**src/rtl/inst_fetch_responder_pkg.sv**
```systemverilog
// Shared constants and fill FSM encoding for the instruction fetch responder.
package inst_fetch_responder_pkg;

    localparam int          IFR_ADDR_W = 32;
    localparam logic [31:0] IFR_NOP    = 32'h0000_0013;

    typedef enum logic [2:0] {
        IDLE    = 3'd0,
        W0_REQ  = 3'd1,
        W0_RESP = 3'd2,
        W1_REQ  = 3'd3,
        W1_RESP = 3'd4
    } fill_state_e;

endpackage

```
**src/rtl/inst_fetch_responder_if.sv**
```systemverilog
// Word-wide req/ack/rvalid instruction memory port.
interface inst_fetch_responder_if #(
    parameter int ADDR_W = 32
);

    logic              mem_req;
    logic [ADDR_W-1:0] mem_addr;
    logic              mem_ack;
    logic              mem_rvalid;
    logic [31:0]       mem_rdata;

    modport master (
        output mem_req, mem_addr,
        input  mem_ack, mem_rvalid, mem_rdata
    );

    modport slave (
        input  mem_req, mem_addr,
        output mem_ack, mem_rvalid, mem_rdata
    );

endinterface

```
**src/rtl/inst_fetch_responder_fsm.sv**
```systemverilog
// Two-beat doubleword fill sequencer with redirect handling and fill counter.
module inst_fetch_responder_fsm
    import inst_fetch_responder_pkg::*;
#(
    parameter int          ADDR_W       = IFR_ADDR_W,
    parameter logic [31:0] MISS_CNT_RST = 32'd0
) (
    input  logic              clk,
    input  logic              rst,
    input  logic              hit,
    input  logic [ADDR_W-4:0] fetch_tag,
    input  logic              mem_ack,
    input  logic              mem_rvalid,
    output logic              mem_req,
    output logic [ADDR_W-1:0] mem_addr,
    output logic [ADDR_W-4:0] fa,
    output logic              buf_clr,
    output logic              hi_we,
    output logic              fill_done,
    output logic [31:0]       miss_cnt
);

    fill_state_e       state;
    fill_state_e       state_n;
    logic [ADDR_W-4:0] fa_n;
    logic              moved;
    logic              hi_word;

    assign moved    = fetch_tag != fa;
    assign hi_word  = (state == W1_REQ) || (state == W1_RESP);
    assign mem_addr = {fa, hi_word, 2'b00};

    always_ff @(posedge clk) begin
        if (rst) begin
            state    <= IDLE;
            fa       <= '0;
            miss_cnt <= MISS_CNT_RST;
        end else begin
            state <= state_n;
            fa    <= fa_n;
            if (fill_done)
                miss_cnt <= miss_cnt + 32'd1;
        end
    end

    // Accepted requests are never cancelled: a redirect is only acted on
    // before the ack, or when the matching response finally arrives.
    always_comb begin
        state_n   = state;
        fa_n      = fa;
        mem_req   = 1'b0;
        buf_clr   = 1'b0;
        hi_we     = 1'b0;
        fill_done = 1'b0;
        unique case (state)
            IDLE: begin
                if (!hit) begin
                    fa_n    = fetch_tag;
                    buf_clr = 1'b1;
                    state_n = W0_REQ;
                end
            end
            W0_REQ: begin
                mem_req = 1'b1;
                if (mem_ack)
                    state_n = W0_RESP;
                else if (moved)
                    fa_n = fetch_tag;
            end
            W0_RESP: begin
                if (mem_rvalid) begin
                    if (moved) begin
                        fa_n    = fetch_tag;
                        state_n = W0_REQ;
                    end else begin
                        hi_we   = 1'b1;
                        state_n = W1_REQ;
                    end
                end
            end
            W1_REQ: begin
                mem_req = 1'b1;
                if (mem_ack) begin
                    state_n = W1_RESP;
                end else if (moved) begin
                    fa_n    = fetch_tag;
                    state_n = W0_REQ;
                end
            end
            W1_RESP: begin
                if (mem_rvalid) begin
                    if (moved) begin
                        fa_n    = fetch_tag;
                        state_n = W0_REQ;
                    end else begin
                        fill_done = 1'b1;
                        state_n   = IDLE;
                    end
                end
            end
            default: state_n = IDLE;
        endcase
    end

endmodule

```
**src/rtl/inst_fetch_responder.sv**
```systemverilog
// IF fetch port responder: one-entry doubleword buffer with zero-latency hits
// and a two-beat refill from word-wide instruction memory.
module inst_fetch_responder
    import inst_fetch_responder_pkg::*;
#(
    parameter int          ADDR_W       = IFR_ADDR_W,
    parameter logic [31:0] NOP_INST     = IFR_NOP,
    parameter logic [31:0] MISS_CNT_RST = 32'd0
) (
    input  logic                    clk,
    input  logic                    rst,
    input  logic [ADDR_W-1:0]       fetch_addr,
    output logic [63:0]             inst_out,
    output logic                    stall,
    inst_fetch_responder_if.master  mem,
    output logic [31:0]             miss_cnt
);

    logic [63:0]       buf_data;
    logic [ADDR_W-4:0] buf_tag;
    logic              buf_valid;
    logic [ADDR_W-4:0] fetch_tag;
    logic [ADDR_W-4:0] fa;
    logic              hit;
    logic              buf_clr;
    logic              hi_we;
    logic              fill_done;
    logic              unused_low;

    assign fetch_tag  = fetch_addr[ADDR_W-1:3];
    assign unused_low = ^fetch_addr[2:0];

    assign hit      = !rst && buf_valid && (buf_tag == fetch_tag);
    assign stall    = !hit;
    assign inst_out = hit ? buf_data : {NOP_INST, NOP_INST};

    // The high half doubles as staging for the first beat; buf_valid is
    // already low for the whole fill, so it is never observed half-written.
    always_ff @(posedge clk) begin
        if (rst) begin
            buf_valid <= 1'b0;
            buf_tag   <= '0;
            buf_data  <= '0;
        end else begin
            if (buf_clr)
                buf_valid <= 1'b0;
            if (hi_we)
                buf_data[63:32] <= mem.mem_rdata;
            if (fill_done) begin
                buf_data[31:0] <= mem.mem_rdata;
                buf_tag        <= fa;
                buf_valid      <= 1'b1;
            end
        end
    end

    inst_fetch_responder_fsm #(
        .ADDR_W       (ADDR_W),
        .MISS_CNT_RST (MISS_CNT_RST)
    ) u_fsm (
        .clk        (clk),
        .rst        (rst),
        .hit        (hit),
        .fetch_tag  (fetch_tag),
        .mem_ack    (mem.mem_ack),
        .mem_rvalid (mem.mem_rvalid),
        .mem_req    (mem.mem_req),
        .mem_addr   (mem.mem_addr),
        .fa         (fa),
        .buf_clr    (buf_clr),
        .hi_we      (hi_we),
        .fill_done  (fill_done),
        .miss_cnt   (miss_cnt)
    );

endmodule
```
**src/flat_wrapper.sv**
```systemverilog
// flat-port wrapper written by rule: the top's interface ports become plain ports
module inst_fetch_responder_flat import inst_fetch_responder_pkg::*;
#(
    parameter int          ADDR_W       = IFR_ADDR_W,
    parameter logic [31:0] NOP_INST     = IFR_NOP,
    parameter logic [31:0] MISS_CNT_RST = 32'd0
)
  (clk, rst, fetch_addr, inst_out, stall, miss_cnt, mem_mem_req, mem_mem_addr, mem_mem_ack, mem_mem_rvalid, mem_mem_rdata);
  inst_fetch_responder_if #(.ADDR_W(ADDR_W)) mem_i ();
  input  logic clk;
  input  logic rst;
  input  logic [ADDR_W-1:0] fetch_addr;
  output logic [63:0] inst_out;
  output logic stall;
  output logic [31:0] miss_cnt;
  output wire logic [$bits(mem_i.mem_req)-1:0] mem_mem_req;
  output wire logic [$bits(mem_i.mem_addr)-1:0] mem_mem_addr;
  input wire logic [$bits(mem_i.mem_ack)-1:0] mem_mem_ack;
  input wire logic [$bits(mem_i.mem_rvalid)-1:0] mem_mem_rvalid;
  input wire logic [$bits(mem_i.mem_rdata)-1:0] mem_mem_rdata;
  assign mem_mem_req = mem_i.mem_req;
  assign mem_mem_addr = mem_i.mem_addr;
  assign mem_i.mem_ack = mem_mem_ack;
  assign mem_i.mem_rvalid = mem_mem_rvalid;
  assign mem_i.mem_rdata = mem_mem_rdata;
  inst_fetch_responder #(.ADDR_W(ADDR_W), .NOP_INST(NOP_INST), .MISS_CNT_RST(MISS_CNT_RST)) u_core (.clk(clk), .rst(rst), .fetch_addr(fetch_addr), .inst_out(inst_out), .stall(stall), .mem(mem_i), .miss_cnt(miss_cnt));
endmodule
```
**config.mk**
```make
export PLATFORM = ihp-sg13g2
export DESIGN_NAME = inst_fetch_responder_flat
export DESIGN_NICKNAME = d
export VERILOG_FILES = /design/src/rtl/inst_fetch_responder_pkg.sv /design/src/rtl/inst_fetch_responder_if.sv /design/src/rtl/inst_fetch_responder_fsm.sv /design/src/rtl/inst_fetch_responder.sv /design/src/flat_wrapper.sv
export SDC_FILE = /design/constraint.sdc
export NUM_CORES = 1
export LEC_CHECK = 0
export ABC_AREA = 1
export BUFFER_PORTS_ARGS = -buffer_cell sg13g2_buf_2
export CAP_MARGIN = 10
export CORE_MARGIN = 25
export CORE_UTILIZATION = 51
export CTS_CLUSTER_SIZE = 5
export DETAILED_ROUTE_END_ITERATION = 8
export GPL_TIMING_DRIVEN = 0
export PLACE_DENSITY = 0.81
export SLEW_MARGIN = 0
export SYNTH_ARGS = -nofsm -noshare
export SYNTH_HDL_FRONTEND = slang
export SYNTH_SLANG_ARGS = --single-unit
```
**constraint.sdc**
```tcl
create_clock -name clk -period 3.6 [get_ports clk]
set_clock_uncertainty 0.15 [all_clocks]
set_input_delay 0.36 -clock clk [delete_from_list [all_inputs] [get_ports clk]]
set_output_delay 0.36 -clock clk [all_outputs]
set_load 0.02 [all_outputs]
```
**ihp-sg13g2_excerpts/config.mk**
```make
# From ihp-sg13g2/config.mk (excerpt)
# The design's config.mk overrides what is set with ?=.
export DONT_USE_CELLS += \
sg13g2_lgcp_1 \
sg13g2_sighold \
sg13g2_slgcp_1 \
sg13g2_dfrbp_2
export CORE_MARGIN ?= 17.5
export PLACE_DENSITY ?= 0.65
export MIN_ROUTING_LAYER    ?= Metal2
export MAX_ROUTING_LAYER    ?= Metal5
```
**ihp-sg13g2_excerpts/tech.lef**
```lef
# From ihp-sg13g2/lef/sg13g2_tech.lef (excerpt)
LAYER Metal2
  TYPE ROUTING ;
  DIRECTION VERTICAL ;
  PITCH 0.48 ;
  WIDTH 0.20 ;
END Metal2
LAYER Metal3
  TYPE ROUTING ;
  DIRECTION HORIZONTAL ;
  PITCH 0.42 ;
  WIDTH 0.20 ;
END Metal3
LAYER Metal4
  TYPE ROUTING ;
  DIRECTION VERTICAL ;
  PITCH 0.48 ;
  WIDTH 0.20 ;
END Metal4
LAYER Metal5
  TYPE ROUTING ;
  DIRECTION HORIZONTAL ;
  PITCH 0.42 ;
  WIDTH 0.20 ;
END Metal5
# From ihp-sg13g2/lef/sg13g2_stdcell.lef (excerpt)
SITE CoreSite
  CLASS CORE ;
  SIZE 0.48 BY 3.78 ;
END CoreSite
```
**ihp-sg13g2_excerpts/setRC.tcl**
```tcl
# From ihp-sg13g2/setRC.tcl (excerpt)
# Resistance in kohm and capacitance in pF, per um of wire. Final timing uses extracted values instead.
set_layer_rc -layer Metal2 -resistance 2.53519E-03 -capacitance 1.69121E-04
set_layer_rc -layer Metal3 -resistance 1.54329E-03 -capacitance 1.82832E-04
set_layer_rc -layer Metal4 -resistance 6.31424E-04 -capacitance 1.66454E-04
set_layer_rc -layer Metal5 -resistance 6.84051E-04 -capacitance 8.57431E-05
set_wire_rc -signal -resistance 2.07259E-03 -capacitance 1.73072E-04
set_wire_rc -clock -resistance 2.48603E-03 -capacitance 1.44812E-04
```
**ihp-sg13g2_excerpts/cells.lib**
```liberty
/* Excerpt of the cell library that the flow read, with its values unchanged. Cells: for some kinds
   of gate, the type with the most total area after synthesis (run 1). It also covers part of the
   worst setup path after layout (run 1). Some of that path's arcs have their delay table, with only
   the index points near the path's slews and loads. Further tables are examples, with their first
   few index points only. Everything else is left out. */
/* ihp-sg13g2/lib/sg13g2_stdcell_typ_1p20V_25C.lib */
library (sg13g2_stdcell_typ_1p20V_25C) {
  delay_model : table_lookup;
  capacitive_load_unit (1,pf);
  leakage_power_unit : "1pW";
  time_unit : "1ns";
  voltage_unit : "1V";
  nom_temperature : 25;
  nom_voltage : 1.2;
  operating_conditions (sg13g2_stdcell_typ_1p20V_25C) {
    process : 1;
    temperature : 25;
    voltage : 1.2;
  }
  lu_table_template (TIMING_DELAY_7x7ds1) {
    variable_1 : input_net_transition;
    variable_2 : total_output_net_capacitance;
  }
  power_lut_template (passive_POWER_7x1ds1) {
    variable_1 : input_transition_time;
  }
  cell (sg13g2_a21oi_1) {
    area : 9.072;
    cell_leakage_power : 114.477;
    pin (Y) {
      direction : "output";
      function : "!((A1*A2)+B1)";
    }
    pin (A1) {
      direction : "input";
      capacitance : 0.00301392;
    }
    pin (A2) {
      direction : "input";
      capacitance : 0.00304949;
    }
    pin (B1) {
      direction : "input";
      capacitance : 0.00287829;
    }
  }
  cell (sg13g2_buf_1) {
    area : 7.2576;
    pin (X) {
      direction : "output";
      function : "A";
      timing () {
        related_pin : "A";
        timing_sense : positive_unate;
        timing_type : combinational;
        cell_fall (TIMING_DELAY_7x7ds1) {
          index_1 ("0.0186, 0.0966, 0.174");
          index_2 ("0.001, 0.0234, 0.039, 0.0648");
          values ( \
            "0.0526983, 0.107891, 0.142774, 0.200168", \
            "0.0854813, 0.142136, 0.177085, 0.234525", \
            "0.105421, 0.163464, 0.198522, 0.256115" \
          );
        }
      }
    }
    pin (A) {
      direction : "input";
      capacitance : 0.00226339;
    }
  }
  cell (sg13g2_dfrbpq_1) {
    area : 48.9888;
    cell_leakage_power : 510.516;
    pin (Q) {
      direction : "output";
      function : "IQ";
    }
    pin (CLK) {
      direction : "input";
      capacitance : 0.00276968;
      internal_power () {
        rise_power (passive_POWER_7x1ds1) {
          index_1 ("0.0186, 0.0966");
          values ( \
            "0.0110468, 0.0106605" \
          );
        }
      }
    }
    pin (D) {
      direction : "input";
      capacitance : 0.00141962;
    }
    pin (RESET_B) {
      direction : "input";
      capacitance : 0.00508666;
    }
    ff (IQ,IQN) {
      clear : "RESET_B'";
      clocked_on : "CLK";
      next_state : "D";
    }
  }
  cell (sg13g2_inv_1) {
    area : 5.4432;
    cell_leakage_power : 63.0032;
    pin (Y) {
      direction : "output";
      function : "!(A)";
      timing () {
        related_pin : "A";
        timing_sense : negative_unate;
        timing_type : combinational;
        cell_fall (TIMING_DELAY_7x7ds1) {
          index_1 ("0.0966, 0.174, 0.3294");
          index_2 ("0.001, 0.0234, 0.039, 0.0648");
          values ( \
            "0.0396842, 0.11785, 0.155482, 0.21366", \
            "0.0504068, 0.151895, 0.196172, 0.259858", \
            "0.0639681, 0.20284, 0.259958, 0.33725" \
          );
        }
      }
    }
    pin (A) {
      direction : "input";
      capacitance : 0.00286745;
    }
  }
  cell (sg13g2_nand4_1) {
    area : 10.8864;
    pin (Y) {
      direction : "output";
      function : "!(A*B*C*D)";
      timing () {
        related_pin : "A";
        timing_sense : negative_unate;
        timing_type : combinational;
        cell_fall (TIMING_DELAY_7x7ds1) {
          index_1 ("0.0186, 0.0966, 0.174, 0.3294");
          index_2 ("0.001, 0.0234, 0.039");
          values ( \
            "0.0571422, 0.23621, 0.358715", \
            "0.0832838, 0.269501, 0.392465", \
            "0.101703, 0.302745, 0.426483", \
            "0.128065, 0.362824, 0.492718" \
          );
        }
      }
    }
    pin (A) {
      direction : "input";
      capacitance : 0.00287103;
    }
    pin (B) {
      direction : "input";
      capacitance : 0.00301034;
    }
    pin (C) {
      direction : "input";
      capacitance : 0.00302907;
    }
    pin (D) {
      direction : "input";
      capacitance : 0.00299934;
    }
  }
  cell (sg13g2_nor2_1) {
    area : 7.2576;
    pin (Y) {
      direction : "output";
      function : "!(A+B)";
      timing () {
        related_pin : "A";
        timing_sense : negative_unate;
        timing_type : combinational;
        cell_rise (TIMING_DELAY_7x7ds1) {
          index_1 ("0.0966, 0.174, 0.3294");
          index_2 ("0.001, 0.0234");
          values ( \
            "0.0656106, 0.20404", \
            "0.078468, 0.231196", \
            "0.0942048, 0.278964" \
          );
        }
      }
    }
    pin (A) {
      direction : "input";
      capacitance : 0.00304068;
    }
    pin (B) {
      direction : "input";
      capacitance : 0.00291906;
    }
  }
  cell (sg13g2_nor4_1) {
    area : 10.8864;
    pin (Y) {
      direction : "output";
      function : "!(A+B+C+D)";
      timing () {
        related_pin : "C";
        timing_sense : negative_unate;
        timing_type : combinational;
        cell_rise (TIMING_DELAY_7x7ds1) {
          index_1 ("0.0186, 0.0966, 0.174");
          index_2 ("0.001, 0.0234");
          values ( \
            "0.0976314, 0.364548", \
            "0.121566, 0.390387", \
            "0.138547, 0.414868" \
          );
        }
      }
    }
    pin (A) {
      direction : "input";
      capacitance : 0.00298675;
    }
    pin (B) {
      direction : "input";
      capacitance : 0.003003;
    }
    pin (C) {
      direction : "input";
      capacitance : 0.00297233;
    }
    pin (D) {
      direction : "input";
      capacitance : 0.00283259;
    }
  }
  cell (sg13g2_o21ai_1) {
    area : 9.072;
    cell_leakage_power : 126.64;
    pin (Y) {
      direction : "output";
      function : "!((A1+A2)*B1)";
    }
    pin (A1) {
      direction : "input";
      capacitance : 0.00337155;
    }
    pin (A2) {
      direction : "input";
      capacitance : 0.0033406;
    }
    pin (B1) {
      direction : "input";
      capacitance : 0.00320963;
    }
  }
}
```
; ---- Yosys cells after proc, flatten, opt, wreduce, memory -nomap -nowiden
; Index checks and enable logic that the tools add are counted.
[word_totals]
regBits = 158
latch_bits = 0
ramBits = 0
mem_bits_ro = 0
in_bits = 68
word_cells = 57
memories = 0
[classes]
add_sub_neg = 1
multipliers = 0
n_div = 0
order_cmp = 0
eq_ne = 13
shift = 0
muxes = 24
bitwise_logic = 0
reduce_logical = 12
[op_table]
columns = operator, count
row1 = 29-bit two-way mux, 4
row2 = 29-bit one-hot mux with 3 select lines, 1
row3 = 64-bit two-way mux, 1
row4 = 32-bit by 1-bit adder with 32-bit output (second input constant), 1
row5 = 29-bit == test, 1
row6 = 29-bit != test, 1
row7 = 3-bit two-way mux, 6
row8 = 3-bit one-hot mux with 5 select lines, 1
row9 = 1-bit two-way mux, 10
row10 = 2-bit != test (second input constant), 5
row11 = 3-bit by 2-bit == test with 1-bit output (second input constant), 2
row12 = 5-bit AND reduction, 1
row13 = 4-bit AND reduction, 1
row14 = 2-bit OR reduction, 2
row15 = 3-bit by 1-bit == test with 1-bit output (second input constant), 1
row16 = 3-bit == test (second input constant), 1
row17 = 3-bit zero test, 1
row18 = 3-bit != test (second input constant), 1
row19 = 3-bit nonzero test, 1
row20 = 1-bit logical AND, 2
row21 = 1-bit zero test, 2
row22 = 2-bit two-way mux, 1
row23 = 2-bit by 1-bit != test with 1-bit output (second input constant), 1
row24 = 2-bit nonzero test, 1
row25 = 1-bit logical OR, 1

; ---- Longest topological paths before layout
; Gate-level depths: netlist (run 1).
[depth]
depth_word = 7
depth_mapped = 19
depth_no_buf = 19

; ---- Modules after synthesis
; Synthesis (run 1) repeated with hierarchy kept, for this count alone.
[hier_totals]
cells_unflattened = 1048
area_unflattened_um2 = 15487.6
[by_module_without_submodules]
columns = module, n_inst, cells_each, area_per_inst_um2
row1 = inst_fetch_responder, 1, 564, 8932.3
row2 = inst_fetch_responder_fsm, 1, 484, 6555.4

; ---- Least setup slack after synthesis (run 1)
; Ideal clock, no wire load.
[synth_timing]
path_type = input-to-output
from = input rst
to = output inst_out[44]
arrival_time_ns = 1.538
setup_slack_ns = 1.552
stages = 11
path_buffers = 4
cell_sequence = buf_8 > nor2b_1 > nand4_1 > nor4_1 > nand4_1 > nor2_1 > buf_2 > inv_1 > buf_1 > buf_1 > nor2_1
[synth_via]
elab_chain_cells = 4
[synth_lines]
columns = element, line
row1 = from (decl), flat_wrapper.sv:11  ; input logic rst;
row2 = 1-bit zero test, inst_fetch_responder.sv:33  ; assign hit = !rst && buf_valid && (buf_tag == fetch_tag);
row3 = 1-bit logical AND (2 in series), inst_fetch_responder.sv:33
row4 = 64-bit two-way mux, inst_fetch_responder.sv:35  ; assign inst_out = hit ? buf_data : {NOP_INST, NOP_INST};
row5 = to (decl), flat_wrapper.sv:13  ; output logic [63:0] inst_out;
; Every way passes these cells.

; ---- Worst setup path after layout (run 1)
[layout_timing]
from = input rst
to = output inst_out[52]
; The elaborated chain is that of the path after synthesis.

; ---- The excerpt's cells in the synthesized netlist (run 1)
[synth_cells_by_type]
columns = lib_cell, count, area_um2
row1 = dfrbpq_1, 158, 7740.2
row2 = a21oi_1, 134, 1215.6
row3 = o21ai_1, 130, 1179.4
row4 = inv_1, 150, 816.5
row5 = nor2_1, 83, 602.4
row6 = buf_1, 47, 341.1
row7 = nand4_1, 13, 141.5
row8 = nor4_1, 9, 98.0
row9 = other types (26), 240, 2425.6
row10 = total, 964, 14560.3

; ---- Worst setup path after layout (run 1), arc by arc
; Extracted parasitics: loads include the wires, and delays are computed at the effective capacitance, not at the whole load.
[layout_path_start]
path_type = input-to-output
input_arrival_ns = 0.3600
[layout_arcs]
columns = lib_cell, arc, edges, input_wire_delay_ns, input_slew_ns, fanout, load_cap_pF, cell_delay_ns, out_arrival_ns
row1 = dlygate4sd3_1, A -> X, fall -> fall, 0.0000, 0.0001, 1, 0.0096, 0.3786, 0.7387
row2 = buf_8, A -> X, fall -> fall, 0.0001, 0.0559, 6, 0.0352, 0.0927, 0.8314
row3 = nor2b_1, A -> Y, fall -> rise, 0.0008, 0.0290, 2, 0.0169, 0.1338, 0.9661
row4 = nand4_1, A -> Y, rise -> fall, 0.0003, 0.1539, 1, 0.0034, 0.1182, 1.0845
row5 = nor4_1, C -> Y, fall -> rise, 0.0000, 0.0961, 1, 0.0075, 0.1990, 1.2836
row6 = nand4_1, A -> Y, rise -> fall, 0.0001, 0.1883, 1, 0.0046, 0.1366, 1.4203
row7 = nor2_1, A -> Y, fall -> rise, 0.0000, 0.1103, 1, 0.0060, 0.0992, 1.5195
row8 = buf_2, A -> X, rise -> rise, 0.0001, 0.0811, 2, 0.0161, 0.1093, 1.6289
row9 = buf_1, A -> X, rise -> rise, 0.0002, 0.0448, 8, 0.0559, 0.2168, 1.8459
row10 = inv_1, A -> Y, rise -> fall, 0.0011, 0.2321, 5, 0.0263, 0.1799, 2.0269
row11 = buf_1, A -> X, fall -> fall, 0.0003, 0.1277, 3, 0.0142, 0.1270, 2.1541
row12 = buf_1, A -> X, fall -> fall, 0.0001, 0.0543, 8, 0.0419, 0.1647, 2.3189
row13 = buf_1, A -> X, fall -> fall, 0.0003, 0.1345, 3, 0.0111, 0.1210, 2.4402
row14 = buf_1, A -> X, fall -> fall, 0.0001, 0.0456, 8, 0.0336, 0.1422, 2.5825
row15 = nor2_1, B -> Y, fall -> rise, 0.0006, 0.1095, 1, 0.0061, 0.0939, 2.6770
row16 = buf_2, A -> X, rise -> rise, 0.0001, 0.0806, 1, 0.0261, 0.1245, 2.8016
[layout_path_end]
arrival_time_ns = 2.8020
required_time_ns = 3.0900
setup_slack_ns = 0.2880

==> results of run 1 <==
## worst min path at each step
stage,to,start,depth (start not counted),slack [ns]
final,u_core.buf_data[11],mem_mem_rdata[11],3,0.02
after global routing,u_core.buf_data[2],mem_mem_rdata[2],3,0.002
after CTS,u_core.buf_data[2],mem_mem_rdata[2],3,0.0004
after detailed placement,u_core.buf_data[39],u_core.buf_data[39],2,0.13
after global placement,u_core.u_fsm.miss_cnt[31],u_core.u_fsm.miss_cnt[31],1,0.13
after floorplan,u_core.buf_data[34],u_core.buf_data[34],2,0.12
## power by group
part           switching, mW  internal (mW)
Combinational          0.187          0.108
Sequential            0.0222           2.42
Clock                  0.582           1.32
## through the flow
step / cell area, sq um / instances
final: 19600 / 1429
after global routing: 19600 / 1429
after CTS: 19500 / 1428
after detailed placement: 17800 / 1364
after global placement: 17400 / 1313
after floorplan: 15700 / 1122
## layout by cell type (no fill, tap or decap), drive strengths merged
cell type,count
nor3,35
tielo,2
nor2b,44
nor2,97
a21o,1
dlygate4sd3,14
inv,154
tiehi,158
buf,348
nand3,12
o21ai,130
a21oi,134
dfrbpq,158
nand2b,17
xnor2,24
and3,1
a221oi,3
nand2,57
nand3b,1
xor2,7
nor4,10
and4,1
nand4,13
and2,2
a22oi,6
## synthesized netlist by cell type
cell	n	area share, %
sg13g2_a21o_1	1	0.087
sg13g2_inv_4	1	0.075
sg13g2_dfrbpq_1	158	53
sg13g2_tielo	1	0.050
sg13g2_xor2_1	7	0.70
sg13g2_buf_8	2	0.32
sg13g2_tiehi	1	0.050
sg13g2_nand2_1	48	2.4
sg13g2_inv_2	1	0.050
sg13g2_o21ai_1	130	8.1
sg13g2_nand3_1	12	0.75
sg13g2_a21oi_1	134	8.3
sg13g2_nor3_1	32	2.0
sg13g2_xnor2_1	24	2.4
sg13g2_inv_1	150	5.6
sg13g2_nor2b_1	41	2.6
sg13g2_buf_2	6	0.37
sg13g2_nand3b_1	1	0.087
sg13g2_nand4_1	13	0.97
sg13g2_nor4_2	1	0.15
sg13g2_and2_1	2	0.12
sg13g2_nor2_1	83	4.1
sg13g2_and4_1	1	0.10
sg13g2_a221oi_1	3	0.30
sg13g2_buf_4	2	0.20
sg13g2_and3_1	1	0.087
sg13g2_nor2_2	14	1.0
sg13g2_nand2_2	9	0.67
sg13g2_nor4_1	9	0.67
sg13g2_nor2b_2	3	0.26
sg13g2_a22oi_1	6	0.45
sg13g2_buf_1	47	2.3
sg13g2_nand2b_1	17	1.1
sg13g2_nor3_2	3	0.34
## sequential cells by signal, summed over array words and instances, names as in the netlist
register               flops
u_core.u_fsm.state         3
u_core.u_fsm.fa           29
u_core.buf_tag            29
u_core.buf_valid           1
u_core.u_fsm.miss_cnt     32
u_core.buf_data           64
## cell families (layout without fill, tap and decap cells)
logic type      after synthesis  in the layout  synth area share (%)
simple gates                290            290                  17.4
compound gates              274            274                  17.3
buf+inv                     209            516                  8.97
flops                       158            158                  53.2
xor+xnor                     31             31                  3.09
other cells                   2            160                0.0997
## metal layers
metal   up-vias  share of wire, %
Metal1     4034                 -
Metal2     3509                53
Metal3      230                44
Metal4        3               3.7
Metal5        -             0.054
## tightest hold or removal path: cells and delay by family
| family | cells | cell delay, ns |
|---|---|---|
| buf+inv | 2 | 0.09 |
| compound gates | 1 | 0.05 |
## what timing repair did
action | 4_1_cts | 5_1_grt
hold buffers | 13 | 1
hold endpoints to repair | 13 | 1
setup endpoints to repair | 0 | 0
## final cells by class
cell class                      instances  area [sq um]  area share (%)
Sequential cell                       158          7740            39.6
Multi-Input combinational cell        595          5500            28.1
Timing Repair Buffer                  256          2330            11.9
Clock buffer                           49          1500            7.69
Tie cell                              160          1160            5.94
Inverter                              152           835            4.27
Buffer                                 57           472            2.41
Clock inverter                          2          10.9          0.0557
==> impl_metrics.prom, run 1 <==
# TYPE chip_impl_metric gauge
chip_impl_info{name="run_status",value="complete, but fails checks"} 1
chip_impl_info{name="failed_checks",value="fanout limit"} 1
chip_impl_metric{name="post_synthesis_instance_area",unit="sq mm"} 0.0146
chip_impl_metric{name="route.layer.metal2.wl",unit="um"} 19500
chip_impl_info{name="grt-busiest-layer",value="Metal2"} 1
chip_impl_info{name="cpLargestDelayFamily",value="buffers and inverters"} 1
chip_impl_info{name="hold_removal_path_class",value="primary input to register"} 1
chip_impl_metric{name="count_of_port_buffers_added_during_placement",unit=""} 191
chip_impl_metric{name="first_global_vias",unit=""} 7879
chip_impl_metric{name="vias",unit=""} 7776
chip_impl_metric{name="routed-wl-metal4",unit="um"} 1350
chip_impl_metric{name="max-vdd-ir-drop",unit="mV"} 4.21
chip_impl_metric{name="tot_pwr",unit="mW"} 4.64
chip_impl_metric{name="timing.final.ws_setup",unit="ns"} 0.288
chip_impl_metric{name="area.growth.synth_to_final",unit="%"} 34.3
chip_impl_metric{name="power.density_cell_area",unit="mW/mm^2"} 237
chip_impl_info{name="worst_setup_path_end_kind",value="output pin"} 1
chip_impl_metric{name="drv_fanout",unit=""} 1
chip_impl_metric{name="yosysUniqueCellTypes",unit=""} 34
chip_impl_metric{name="finalWirelength",unit="um"} 37000
chip_impl_metric{name="cts.sink_count",unit=""} 158
chip_impl_info{name="critical-path-slowest-cell",value="sg13g2_dlygate4sd3_1"} 1
chip_impl_metric{name="groute.layer.metal3.usage",unit="%"} 15.9
chip_impl_metric{name="grt_first_pass_wirelength",unit="um"} 55400
chip_impl_info{name="end_of_the_worst_register_to_register_path",value="u_core.u_fsm.fa[17]"} 1
chip_impl_metric{name="slew_viol_final",unit=""} 0
chip_impl_metric{name="antenna_left",unit=""} 0
chip_impl_metric{name="syn-instance-count",unit=""} 964
chip_impl_metric{name="numCtsBuffers",unit=""} 49
chip_impl_metric{name="clock_tree.buffer_depth",unit=""} 3
chip_impl_metric{name="synth.ff_latch_count",unit=""} 158
chip_impl_metric{name="clkLatencyLatePin",unit="ns"} 0.37
chip_impl_metric{name="fill_cells",unit=""} 1355
chip_impl_metric{name="floorplan.io_pins",unit=""} 198
chip_impl_metric{name="post-route-min-period",unit="ns"} 3.31
chip_impl_info{name="reg2reg_from",value="u_core.buf_tag[2]"} 1
chip_impl_metric{name="timing.max_cap.violations",unit=""} 0
chip_impl_metric{name="grt_util_metal2",unit="%"} 25.6
chip_impl_metric{name="grt_max_degree",unit=""} 17
chip_impl_metric{name="std_cell_rows",unit=""} 44
chip_impl_metric{name="post_cts.resized_instances",unit=""} 0
chip_impl_metric{name="metal3WireLength",unit="um"} 16100
chip_impl_metric{name="yosys_warnings",unit=""} 1
chip_impl_metric{name="setup_viol",unit=""} 0
chip_impl_metric{name="worst_r2r_path_depth",unit=""} 14
chip_impl_metric{name="n_antenna_cell",unit=""} 0
chip_impl_metric{name="cts.htree.levels",unit=""} 5
chip_impl_metric{name="fmaxAchievable",unit="MHz"} 302
chip_impl_metric{name="total_leakage_power",unit="nW"} 647
chip_impl_info{name="buffer_cell_driving_the_clock_tree_root",value="sg13g2_buf_8"} 1
chip_impl_metric{name="postLayoutCoreUtil",unit="%"} 69.8
chip_impl_metric{name="period_share",unit="%"} 92.0
chip_impl_metric{name="die-area",unit="sq mm"} 0.0479
chip_impl_metric{name="synth_sequential_area_ratio",unit="%"} 53.2
chip_impl_metric{name="drt_iter0_drc",unit=""} 445
chip_impl_metric{name="synthesis.area_per_instance",unit="sq um"} 15.1
chip_impl_metric{name="crit_fanout",unit=""} 8
chip_impl_metric{name="fp.dieW",unit="um"} 219
chip_impl_metric{name="gp_congestion",unit=""} 0.553
chip_impl_info{name="crit_path_cell_trace",value="dlygate4sd3_1 -> buf_8 -> nor2b_1 -> nand4_1 -> nor4_1 -> nand4_1 -> nor2_1 -> buf_2 -> buf_1 -> inv_1 -> buf_1 -> buf_1 -> buf_1 -> buf_1 -> nor2_1 -> buf_2"} 1
chip_impl_metric{name="cts.clk_slew.worst_paths",unit="ns"} 0.02
chip_impl_metric{name="routed_wire_length_per_instance",unit="um"} 25.9
chip_impl_metric{name="cts_post_setup_buffers_inserted",unit=""} 0
chip_impl_info{name="timing.critical_path.from_type",value="primary input"} 1
chip_impl_metric{name="antenna_found_initial",unit=""} 0
chip_impl_metric{name="grt.metal4_usage",unit="%"} 0.266
chip_impl_metric{name="timing.reg2reg.setup_slack",unit="ns"} 0.90
chip_impl_metric{name="die_height",unit="um"} 219
chip_impl_info{name="criticalPathCategory",value="primary input to output pin"} 1
chip_impl_metric{name="globalRouteTotalUtil",unit="%"} 10.2
chip_impl_metric{name="worst_slew_margin_relative_to_its_limit",unit="%"} 87.1
chip_impl_metric{name="drt_pass1_iterations",unit=""} 5
chip_impl_metric{name="pre_cts_slack",unit="ns"} 0.590
chip_impl_metric{name="design.core.area",unit="sq mm"} 0.0280
chip_impl_metric{name="cp.arrival",unit="ns"} 2.80
chip_impl_info{name="cp_common_cell",value="sg13g2_buf_1"} 1
chip_impl_metric{name="grt_overflow",unit=""} 0
chip_impl_info{name="setup_repair_after_global_routing_missed_its_margin",value="false"} 1
chip_impl_metric{name="drive_gt1_share",unit="%"} 19.7
chip_impl_metric{name="drc",unit=""} 0
chip_impl_metric{name="hold_ws",unit="ns"} 0.0231
chip_impl_info{name="crit_start",value="rst"} 1
chip_impl_metric{name="worstSetupPathDepth",unit=""} 16
chip_impl_info{name="tritoncts",value="built"} 1
chip_impl_metric{name="via_per_inst",unit=""} 5.44
chip_impl_metric{name="initial_utilization",unit="%"} 52.0
chip_impl_metric{name="cp.buffers_inverters",unit=""} 10
chip_impl_metric{name="worst-slew-pin-transition",unit="ns"} 0.324
chip_impl_metric{name="critical_path.max_stage_delay",unit="ns"} 0.38
chip_impl_metric{name="finalHoldViolations",unit=""} 0
chip_impl_metric{name="tap-cell-count",unit=""} 0
chip_impl_metric{name="nets_finish",unit=""} 1497
chip_impl_metric{name="cp.required",unit="ns"} 3.09
chip_impl_info{name="crit_end",value="inst_out[52]"} 1
chip_impl_metric{name="detailedPlacementHpwl",unit="um"} 29700
chip_impl_metric{name="totalNegativeSetupSlack",unit="ns"} 0
(Power assumes the default switching activity.)
==> inputs of run 2 (changes only) <==
--- a/config.mk
+++ b/config.mk
@@ -8,6 +8,7 @@
 export ABC_AREA = 1
 export BUFFER_PORTS_ARGS = -buffer_cell sg13g2_buf_2
 export CAP_MARGIN = 10
+export CORE_ASPECT_RATIO = 2
 export CORE_MARGIN = 25
 export CORE_UTILIZATION = 51
 export CTS_CLUSTER_SIZE = 5
==> run 2 against run 1 <==
The run still ends with fanout limit unresolved. Routed wire length rose by 4.7%. Largest cell class unchanged. Clock power barely moved. Sequential power barely moved. Core utilization rose by 0.78 points. Sequential share of layout area fell by 0.26 points. Worst setup slack got worse by 0.098 ns. Non-clock buffer count rose by 8.
==> impl_metrics.prom, run 2 (same netlist as run 1, synthesis figures left out) <==
# TYPE chip_impl_metric gauge
chip_impl_metric{name="drc",unit=""} 0
chip_impl_metric{name="antenna_left",unit=""} 0
chip_impl_metric{name="cts.sink_count",unit=""} 158
chip_impl_metric{name="finalHoldViolations",unit=""} 0
chip_impl_metric{name="cts_post_setup_buffers_inserted",unit=""} 0
chip_impl_metric{name="final_cell_area",unit="sq mm"} 0.0197
chip_impl_info{name="largest_registers",value="u_core.buf_data x64, u_core.u_fsm.miss_cnt x32"} 1
chip_impl_metric{name="fill_cells",unit=""} 1306
chip_impl_metric{name="drt_iter0_drc",unit=""} 590
chip_impl_metric{name="vias",unit=""} 7975
chip_impl_metric{name="largest_reg_flops",unit=""} 64
chip_impl_metric{name="slew_viol_final",unit=""} 0
chip_impl_info{name="criticalPathCategory",value="primary input to output pin"} 1
chip_impl_metric{name="worst_slew_margin_relative_to_its_limit",unit="%"} 85.6
chip_impl_metric{name="timing.max_cap.violations",unit=""} 0
chip_impl_metric{name="tap-cell-count",unit=""} 0
chip_impl_metric{name="worst-slew-pin-transition",unit="ns"} 0.360
chip_impl_info{name="worst_setup_path_end_kind",value="output pin"} 1
chip_impl_metric{name="post-route-min-period",unit="ns"} 3.41
chip_impl_metric{name="cp.arrival",unit="ns"} 2.90
chip_impl_metric{name="first_global_vias",unit=""} 7920
chip_impl_metric{name="die-area",unit="sq mm"} 0.0490
chip_impl_metric{name="via_per_inst",unit=""} 5.55
chip_impl_metric{name="pre_cts_slack",unit="ns"} 0.609
chip_impl_metric{name="power.density_cell_area",unit="mW/mm^2"} 238
chip_impl_metric{name="period_share",unit="%"} 94.7
chip_impl_metric{name="max-vdd-ir-drop",unit="mV"} 4.31
chip_impl_metric{name="drive_gt1_share",unit="%"} 19.6
chip_impl_metric{name="numCtsBuffers",unit=""} 49
chip_impl_metric{name="cts.htree.levels",unit=""} 5
chip_impl_metric{name="clock_tree.buffer_depth",unit=""} 3
chip_impl_metric{name="antenna_found_initial",unit=""} 0
chip_impl_metric{name="grt_max_degree",unit=""} 17
chip_impl_metric{name="die_height",unit="um"} 289
chip_impl_metric{name="count_of_port_buffers_added_during_placement",unit=""} 191
chip_impl_metric{name="finalWirelength",unit="um"} 38700
chip_impl_metric{name="globalRouteTotalUtil",unit="%"} 10.6
chip_impl_metric{name="cts.clk_slew.worst_paths",unit="ns"} 0.03
chip_impl_info{name="hold_removal_path_class",value="primary input to register"} 1
chip_impl_metric{name="n_antenna_cell",unit=""} 0
chip_impl_metric{name="drt_pass1_iterations",unit=""} 5
chip_impl_info{name="tritoncts",value="built"} 1
chip_impl_info{name="registers.top_by_ff_count",value="u_core.buf_data"} 1
chip_impl_metric{name="design.core.area",unit="sq mm"} 0.0279
chip_impl_info{name="buffer_cell_driving_the_clock_tree_root",value="sg13g2_buf_8"} 1
chip_impl_metric{name="total_leakage_power",unit="nW"} 639
chip_impl_info{name="timing.critical_path.from_type",value="primary input"} 1
chip_impl_metric{name="gp_congestion",unit=""} 0.568
chip_impl_info{name="layout_common_cells",value="sg13g2_buf_2 (197), sg13g2_dfrbpq_1 (158), sg13g2_tiehi (158)"} 1
chip_impl_metric{name="place_area",unit="sq mm"} 0.0178
chip_impl_metric{name="cp.required",unit="ns"} 3.09
chip_impl_metric{name="std_cell_rows",unit=""} 62
chip_impl_metric{name="grt_first_pass_wirelength",unit="um"} 57700
chip_impl_metric{name="drv_fanout",unit=""} 1
chip_impl_info{name="failed_checks",value="fanout limit"} 1
chip_impl_metric{name="area.growth.synth_to_final",unit="%"} 35.2
chip_impl_metric{name="crit_fanout",unit=""} 8
chip_impl_metric{name="fmaxAchievable",unit="MHz"} 293
chip_impl_metric{name="fp.dieW",unit="um"} 169
chip_impl_metric{name="routed_wire_length_per_instance",unit="um"} 26.9
chip_impl_metric{name="grt_overflow",unit=""} 0
chip_impl_info{name="most_common_cell_after_layout_fill_and_taps_aside",value="sg13g2_buf_2"} 1
chip_impl_metric{name="nets_finish",unit=""} 1505
chip_impl_metric{name="timing.final.ws_setup",unit="ns"} 0.190
chip_impl_info{name="run_status",value="complete, but fails checks"} 1
chip_impl_metric{name="floorplan.io_pins",unit=""} 198
chip_impl_metric{name="detailedPlacementHpwl",unit="um"} 30900
chip_impl_metric{name="setup_viol",unit=""} 0
chip_impl_metric{name="clkLatencyLatePin",unit="ns"} 0.37
chip_impl_metric{name="initial_utilization",unit="%"} 52.2
-- run 2: cell types whose count changed in the layout (fill, tap and decap cells not counted), sizes merged --
cell         previous run  this run
dlygate4sd3            14        22
-- run 2: power breakdown --
part	total (mW)	switching (mW)	internal, mW
Sequential	2.44	0.0220	2.42
Clock	1.93	0.613	1.32
Combinational	0.305	0.192	0.113
-- run 2: worst paths after layout --
kind                             from                   to  slack, ns  depth (start not counted)
hold / removal       mem_mem_rdata[1]   u_core.buf_data[1]       0.02                          3
setup / recovery                  rst         inst_out[51]       0.19                         16
hold reg to reg   u_core.buf_data[53]  u_core.buf_data[53]       0.14                          2
setup reg to reg  u_core.u_fsm.fa[11]   u_core.buf_tag[12]       1.00                         14
-- run 2: cell type report --
cell class / instances / area, sq um / area share [%]
sequential: 158 / 7740 / 39.3
multi-input combinational: 595 / 5500 / 27.9
timing repair buffer: 264 / 2460 / 12.5
clock buffer: 49 / 1500 / 7.64
tie: 160 / 1160 / 5.90
inverter: 152 / 835 / 4.24
buffer: 57 / 472 / 2.40
clock inverter: 2 / 10.9 / 0.0553
-- run 2: what timing repair did --
action,in CTS,in global routing
gates resized for setup,0,0
hold buffers,18,4
endpoints found under the hold margin,18,4
-- run 2: worst max-delay path, stage by stage --
cell and delay (ns):
sg13g2_dlygate4sd3_1 0.38, sg13g2_buf_8 0.09, sg13g2_nor2b_1 0.15, sg13g2_nand4_1 0.13
sg13g2_nor4_1 0.21, sg13g2_nand4_1 0.13, sg13g2_nor2_1 0.10, sg13g2_buf_2 0.11
sg13g2_buf_1 0.21, sg13g2_inv_1 0.18, sg13g2_buf_1 0.13, sg13g2_buf_1 0.16
sg13g2_buf_1 0.13, sg13g2_buf_1 0.17, sg13g2_nor2_1 0.12, sg13g2_buf_2 0.13
-- run 2: stage by stage --
step,instances,hold slack [ns],setup TNS [ns],utilization [%],power (mW)
final,1437,0.0240,0,70.6,4.68
after global routing,1437,0.00346,-0.00956,70.6,4.80
after CTS,1432,0.000303,0,70.3,4.68
after detailed placement,1363,0.133,0,63.8,2.75
after global placement,1313,0.126,0,62.5,2.73
after floorplan,1122,0.119,0,-,2.62
-- run 2: per-layer routing --
layer	routed length, um	track usage, %	vias to the layer above
Metal1	-	-	4049
Metal2	20100	27.8	3592
Metal3	15800	15.0	332
Metal5	8	0	-
Metal4	2800	1.09	2
==> inputs of run 3 (changes only) <==
--- a/config.mk
+++ b/config.mk
@@ -15,6 +15,7 @@
 export DETAILED_ROUTE_END_ITERATION = 8
 export GPL_TIMING_DRIVEN = 0
 export PLACE_DENSITY = 0.81
+export RECOVER_POWER = 25
 export SLEW_MARGIN = 0
 export SYNTH_ARGS = -nofsm -noshare
 export SYNTH_HDL_FRONTEND = slang
==> run 3 against run 2 <==
The run still ends with fanout limit unresolved. Routed wire length about the same. Clock-buffer cell count did not move. Fmax shrank 0.82%. Core utilization fell by 0.51 points. Critical endpoint unchanged. Non-clock buffer count stayed put. Clock power barely moved. Flip-flop and latch count unchanged. Power decreased by 0.20%.
==> impl_metrics.prom, run 3 (same netlist as run 1, synthesis figures left out) <==
# TYPE chip_impl_metric gauge
chip_impl_metric{name="cts.clk_slew.worst_paths",unit="ns"} 0.03
chip_impl_metric{name="gp_congestion",unit=""} 0.568
chip_impl_info{name="hold_removal_path_class",value="primary input to register"} 1
chip_impl_metric{name="routed_wire_length_per_instance",unit="um"} 27.0
chip_impl_metric{name="total_leakage_power",unit="nW"} 637
chip_impl_info{name="failed_checks",value="fanout limit"} 1
chip_impl_metric{name="cts.htree.levels",unit=""} 5
chip_impl_info{name="buffer_cell_driving_the_clock_tree_root",value="sg13g2_buf_8"} 1
chip_impl_metric{name="drt_iter0_drc",unit=""} 633
chip_impl_metric{name="vias",unit=""} 8021
chip_impl_info{name="run_status",value="complete, but fails checks"} 1
chip_impl_metric{name="die_height",unit="um"} 289
chip_impl_metric{name="fp.dieW",unit="um"} 169
chip_impl_metric{name="floorplan.io_pins",unit=""} 198
chip_impl_metric{name="drt_pass1_iterations",unit=""} 5
chip_impl_metric{name="period_share",unit="%"} 95.5
chip_impl_metric{name="count_of_port_buffers_added_during_placement",unit=""} 191
chip_impl_info{name="layout_common_cells",value="sg13g2_buf_1 (162), sg13g2_dfrbpq_1 (158), sg13g2_tiehi (158)"} 1
chip_impl_metric{name="routed-wl-metal4",unit="um"} 2900
chip_impl_metric{name="nets_finish",unit=""} 1505
chip_impl_metric{name="antenna_left",unit=""} 0
chip_impl_metric{name="max-vdd-ir-drop",unit="mV"} 4.78
chip_impl_info{name="crit_path_cell_trace",value="dlygate4sd3_1 -> buf_8 -> nor2b_1 -> nand4_1 -> nor4_1 -> nand4_1 -> nor2_1 -> buf_2 -> buf_1 -> inv_1 -> buf_1 -> buf_1 -> buf_1 -> buf_1 -> nor2_1 -> buf_2"} 1
chip_impl_info{name="timing.critical_path.from_type",value="primary input"} 1
chip_impl_metric{name="std_cell_rows",unit=""} 62
chip_impl_metric{name="drc",unit=""} 0
chip_impl_metric{name="worst-slew-pin-transition",unit="ns"} 0.360
chip_impl_metric{name="metal3WireLength",unit="um"} 15900
chip_impl_metric{name="area.growth.synth_to_final",unit="%"} 34.2
chip_impl_metric{name="via_per_inst",unit=""} 5.58
chip_impl_metric{name="clkLatencyLatePin",unit="ns"} 0.37
chip_impl_metric{name="route.layer.metal2.wl",unit="um"} 20000
chip_impl_metric{name="cp.buffers_inverters",unit=""} 10
chip_impl_info{name="registers.top_by_ff_count",value="u_core.buf_data"} 1
chip_impl_metric{name="cts.sink_count",unit=""} 158
chip_impl_metric{name="post-route-min-period",unit="ns"} 3.44
chip_impl_metric{name="timing.max_cap.violations",unit=""} 0
chip_impl_metric{name="slew_viol_final",unit=""} 0
chip_impl_info{name="criticalPathCategory",value="primary input to output pin"} 1
chip_impl_metric{name="cp.required",unit="ns"} 3.09
chip_impl_metric{name="power.density_cell_area",unit="mW/mm^2"} 239
chip_impl_metric{name="numCtsBuffers",unit=""} 49
chip_impl_metric{name="critical_path.max_stage_delay",unit="ns"} 0.38
chip_impl_metric{name="crit_fanout",unit=""} 8
chip_impl_metric{name="setup_viol",unit=""} 0
chip_impl_metric{name="cts_post_setup_buffers_inserted",unit=""} 0
chip_impl_metric{name="cp.arrival",unit="ns"} 2.93
chip_impl_metric{name="n_antenna_cell",unit=""} 0
chip_impl_metric{name="drive_gt1_share",unit="%"} 14.8
chip_impl_info{name="largest_registers",value="u_core.buf_data x64, u_core.u_fsm.miss_cnt x32"} 1
chip_impl_metric{name="antenna_found_initial",unit=""} 0
chip_impl_metric{name="first_global_vias",unit=""} 7920
chip_impl_info{name="cp_common_cell",value="sg13g2_buf_1"} 1
chip_impl_metric{name="design.core.area",unit="sq mm"} 0.0279
chip_impl_metric{name="worst_slew_margin_relative_to_its_limit",unit="%"} 85.6
chip_impl_info{name="most_common_cell_after_layout_fill_and_taps_aside",value="sg13g2_buf_1"} 1
chip_impl_metric{name="postLayoutCoreUtil",unit="%"} 70.0
chip_impl_metric{name="initial_utilization",unit="%"} 52.2
chip_impl_metric{name="largest_reg_flops",unit=""} 64
chip_impl_info{name="critical-path-slowest-cell",value="sg13g2_dlygate4sd3_1"} 1
chip_impl_metric{name="detailedPlacementHpwl",unit="um"} 30900
chip_impl_metric{name="finalHoldViolations",unit=""} 0
chip_impl_metric{name="tap-cell-count",unit=""} 0
chip_impl_metric{name="finalWirelength",unit="um"} 38700
chip_impl_metric{name="die-area",unit="sq mm"} 0.0490
chip_impl_info{name="cpLargestDelayFamily",value="buffers and inverters"} 1
chip_impl_metric{name="grt_overflow",unit=""} 0
chip_impl_metric{name="drv_fanout",unit=""} 1
chip_impl_metric{name="totalNegativeSetupSlack",unit="ns"} 0
chip_impl_metric{name="globalRouteTotalUtil",unit="%"} 10.6
chip_impl_info{name="worst_setup_path_end_kind",value="output pin"} 1
chip_impl_metric{name="clock_tree.buffer_depth",unit=""} 3
chip_impl_info{name="tritoncts",value="built"} 1
chip_impl_metric{name="fmaxAchievable",unit="MHz"} 291
chip_impl_metric{name="grt_max_degree",unit=""} 17
chip_impl_metric{name="grt_first_pass_wirelength",unit="um"} 57700
==> run 3: changes by cell type in the layout (fill, tap and decap cells not counted) <==
cell,delta
sg13g2_buf_1,+64
sg13g2_nor2_2,-3
sg13g2_nand2_2,-2
sg13g2_buf_4,-1
sg13g2_nor2_1,+3
sg13g2_buf_2,-63
sg13g2_nor2b_2,-1
sg13g2_nand2_1,+2
sg13g2_nor2b_1,+1
==> run 3: metrics by stage <==
step | setup slack, ns | power [mW] | hold WS, ns | cells | area [sq um]
2_1_floorplan | 1.55 | 2.62 | 0.119 | 1122 | 15700
3_3_place_gp | 0.922 | 2.73 | 0.126 | 1313 | 17400
3_5_place_dp | 0.609 | 2.75 | 0.133 | 1363 | 17800
4_1_cts | 0.308 | 4.68 | 0.000303 | 1432 | 19600
5_1_grt | -0.00956 | 4.80 | 0.00346 | 1437 | 19500
6_report | 0.162 | 4.67 | 0.0246 | 1437 | 19500
==> run 3: tightest hold or removal path, delay by kind of cell <==
| kind | cells | cell delay (ns) |
|---|---|---|
| AOI/OAI and AO/OA | 1 | 0.05 |
| buffers and inverters | 2 | 0.09 |
==> run 3: area by class of cell <==
| type | instances | area [sq um] |
|---|---|---|
| buffer | 57 | 464 |
| inverter | 152 | 835 |
| tie | 160 | 1160 |
| multi-input combinational | 595 | 5480 |
| sequential | 158 | 7740 |
| clock buffer | 49 | 1500 |
| fill | 1353 | 8360 |
| clock inverter | 2 | 10.9 |
| timing repair buffer | 264 | 2350 |
==> run 3: report_power, final <==
group	switching, mW	internal [mW]
registers	0.0214	2.42
clock network	0.613	1.32
logic	0.191	0.105
total	0.825	3.85
==> run 3: metal layers <==
layer   part of all wire, %  global-route usage, %  vias to the layer above
Metal1                    -                      -                     4050
Metal2                   52                   27.8                     3629
Metal3                   41                   15.0                      340
Metal4                  7.5                   1.09                        2
Metal5                0.013                      0                        -
==> run 3: final timing paths <==
path / cells after the start / start / endpoint / slack, ns
worst min register to register: 2 / u_core.buf_data[53] / u_core.buf_data[53] / 0.14
worst max register to register: 16 / u_core.u_fsm.fa[19] / u_core.buf_tag[12] / 0.73
worst max-delay path: 16 / rst / inst_out[51] / 0.16
worst min-delay path: 3 / mem_mem_rdata[1] / u_core.buf_data[1] / 0.02
==> run 3: what timing repair did <==
item,in CTS,in global routing
endpoints found under the hold margin,18,4
resized for setup,0,0
hold buffers,18,4
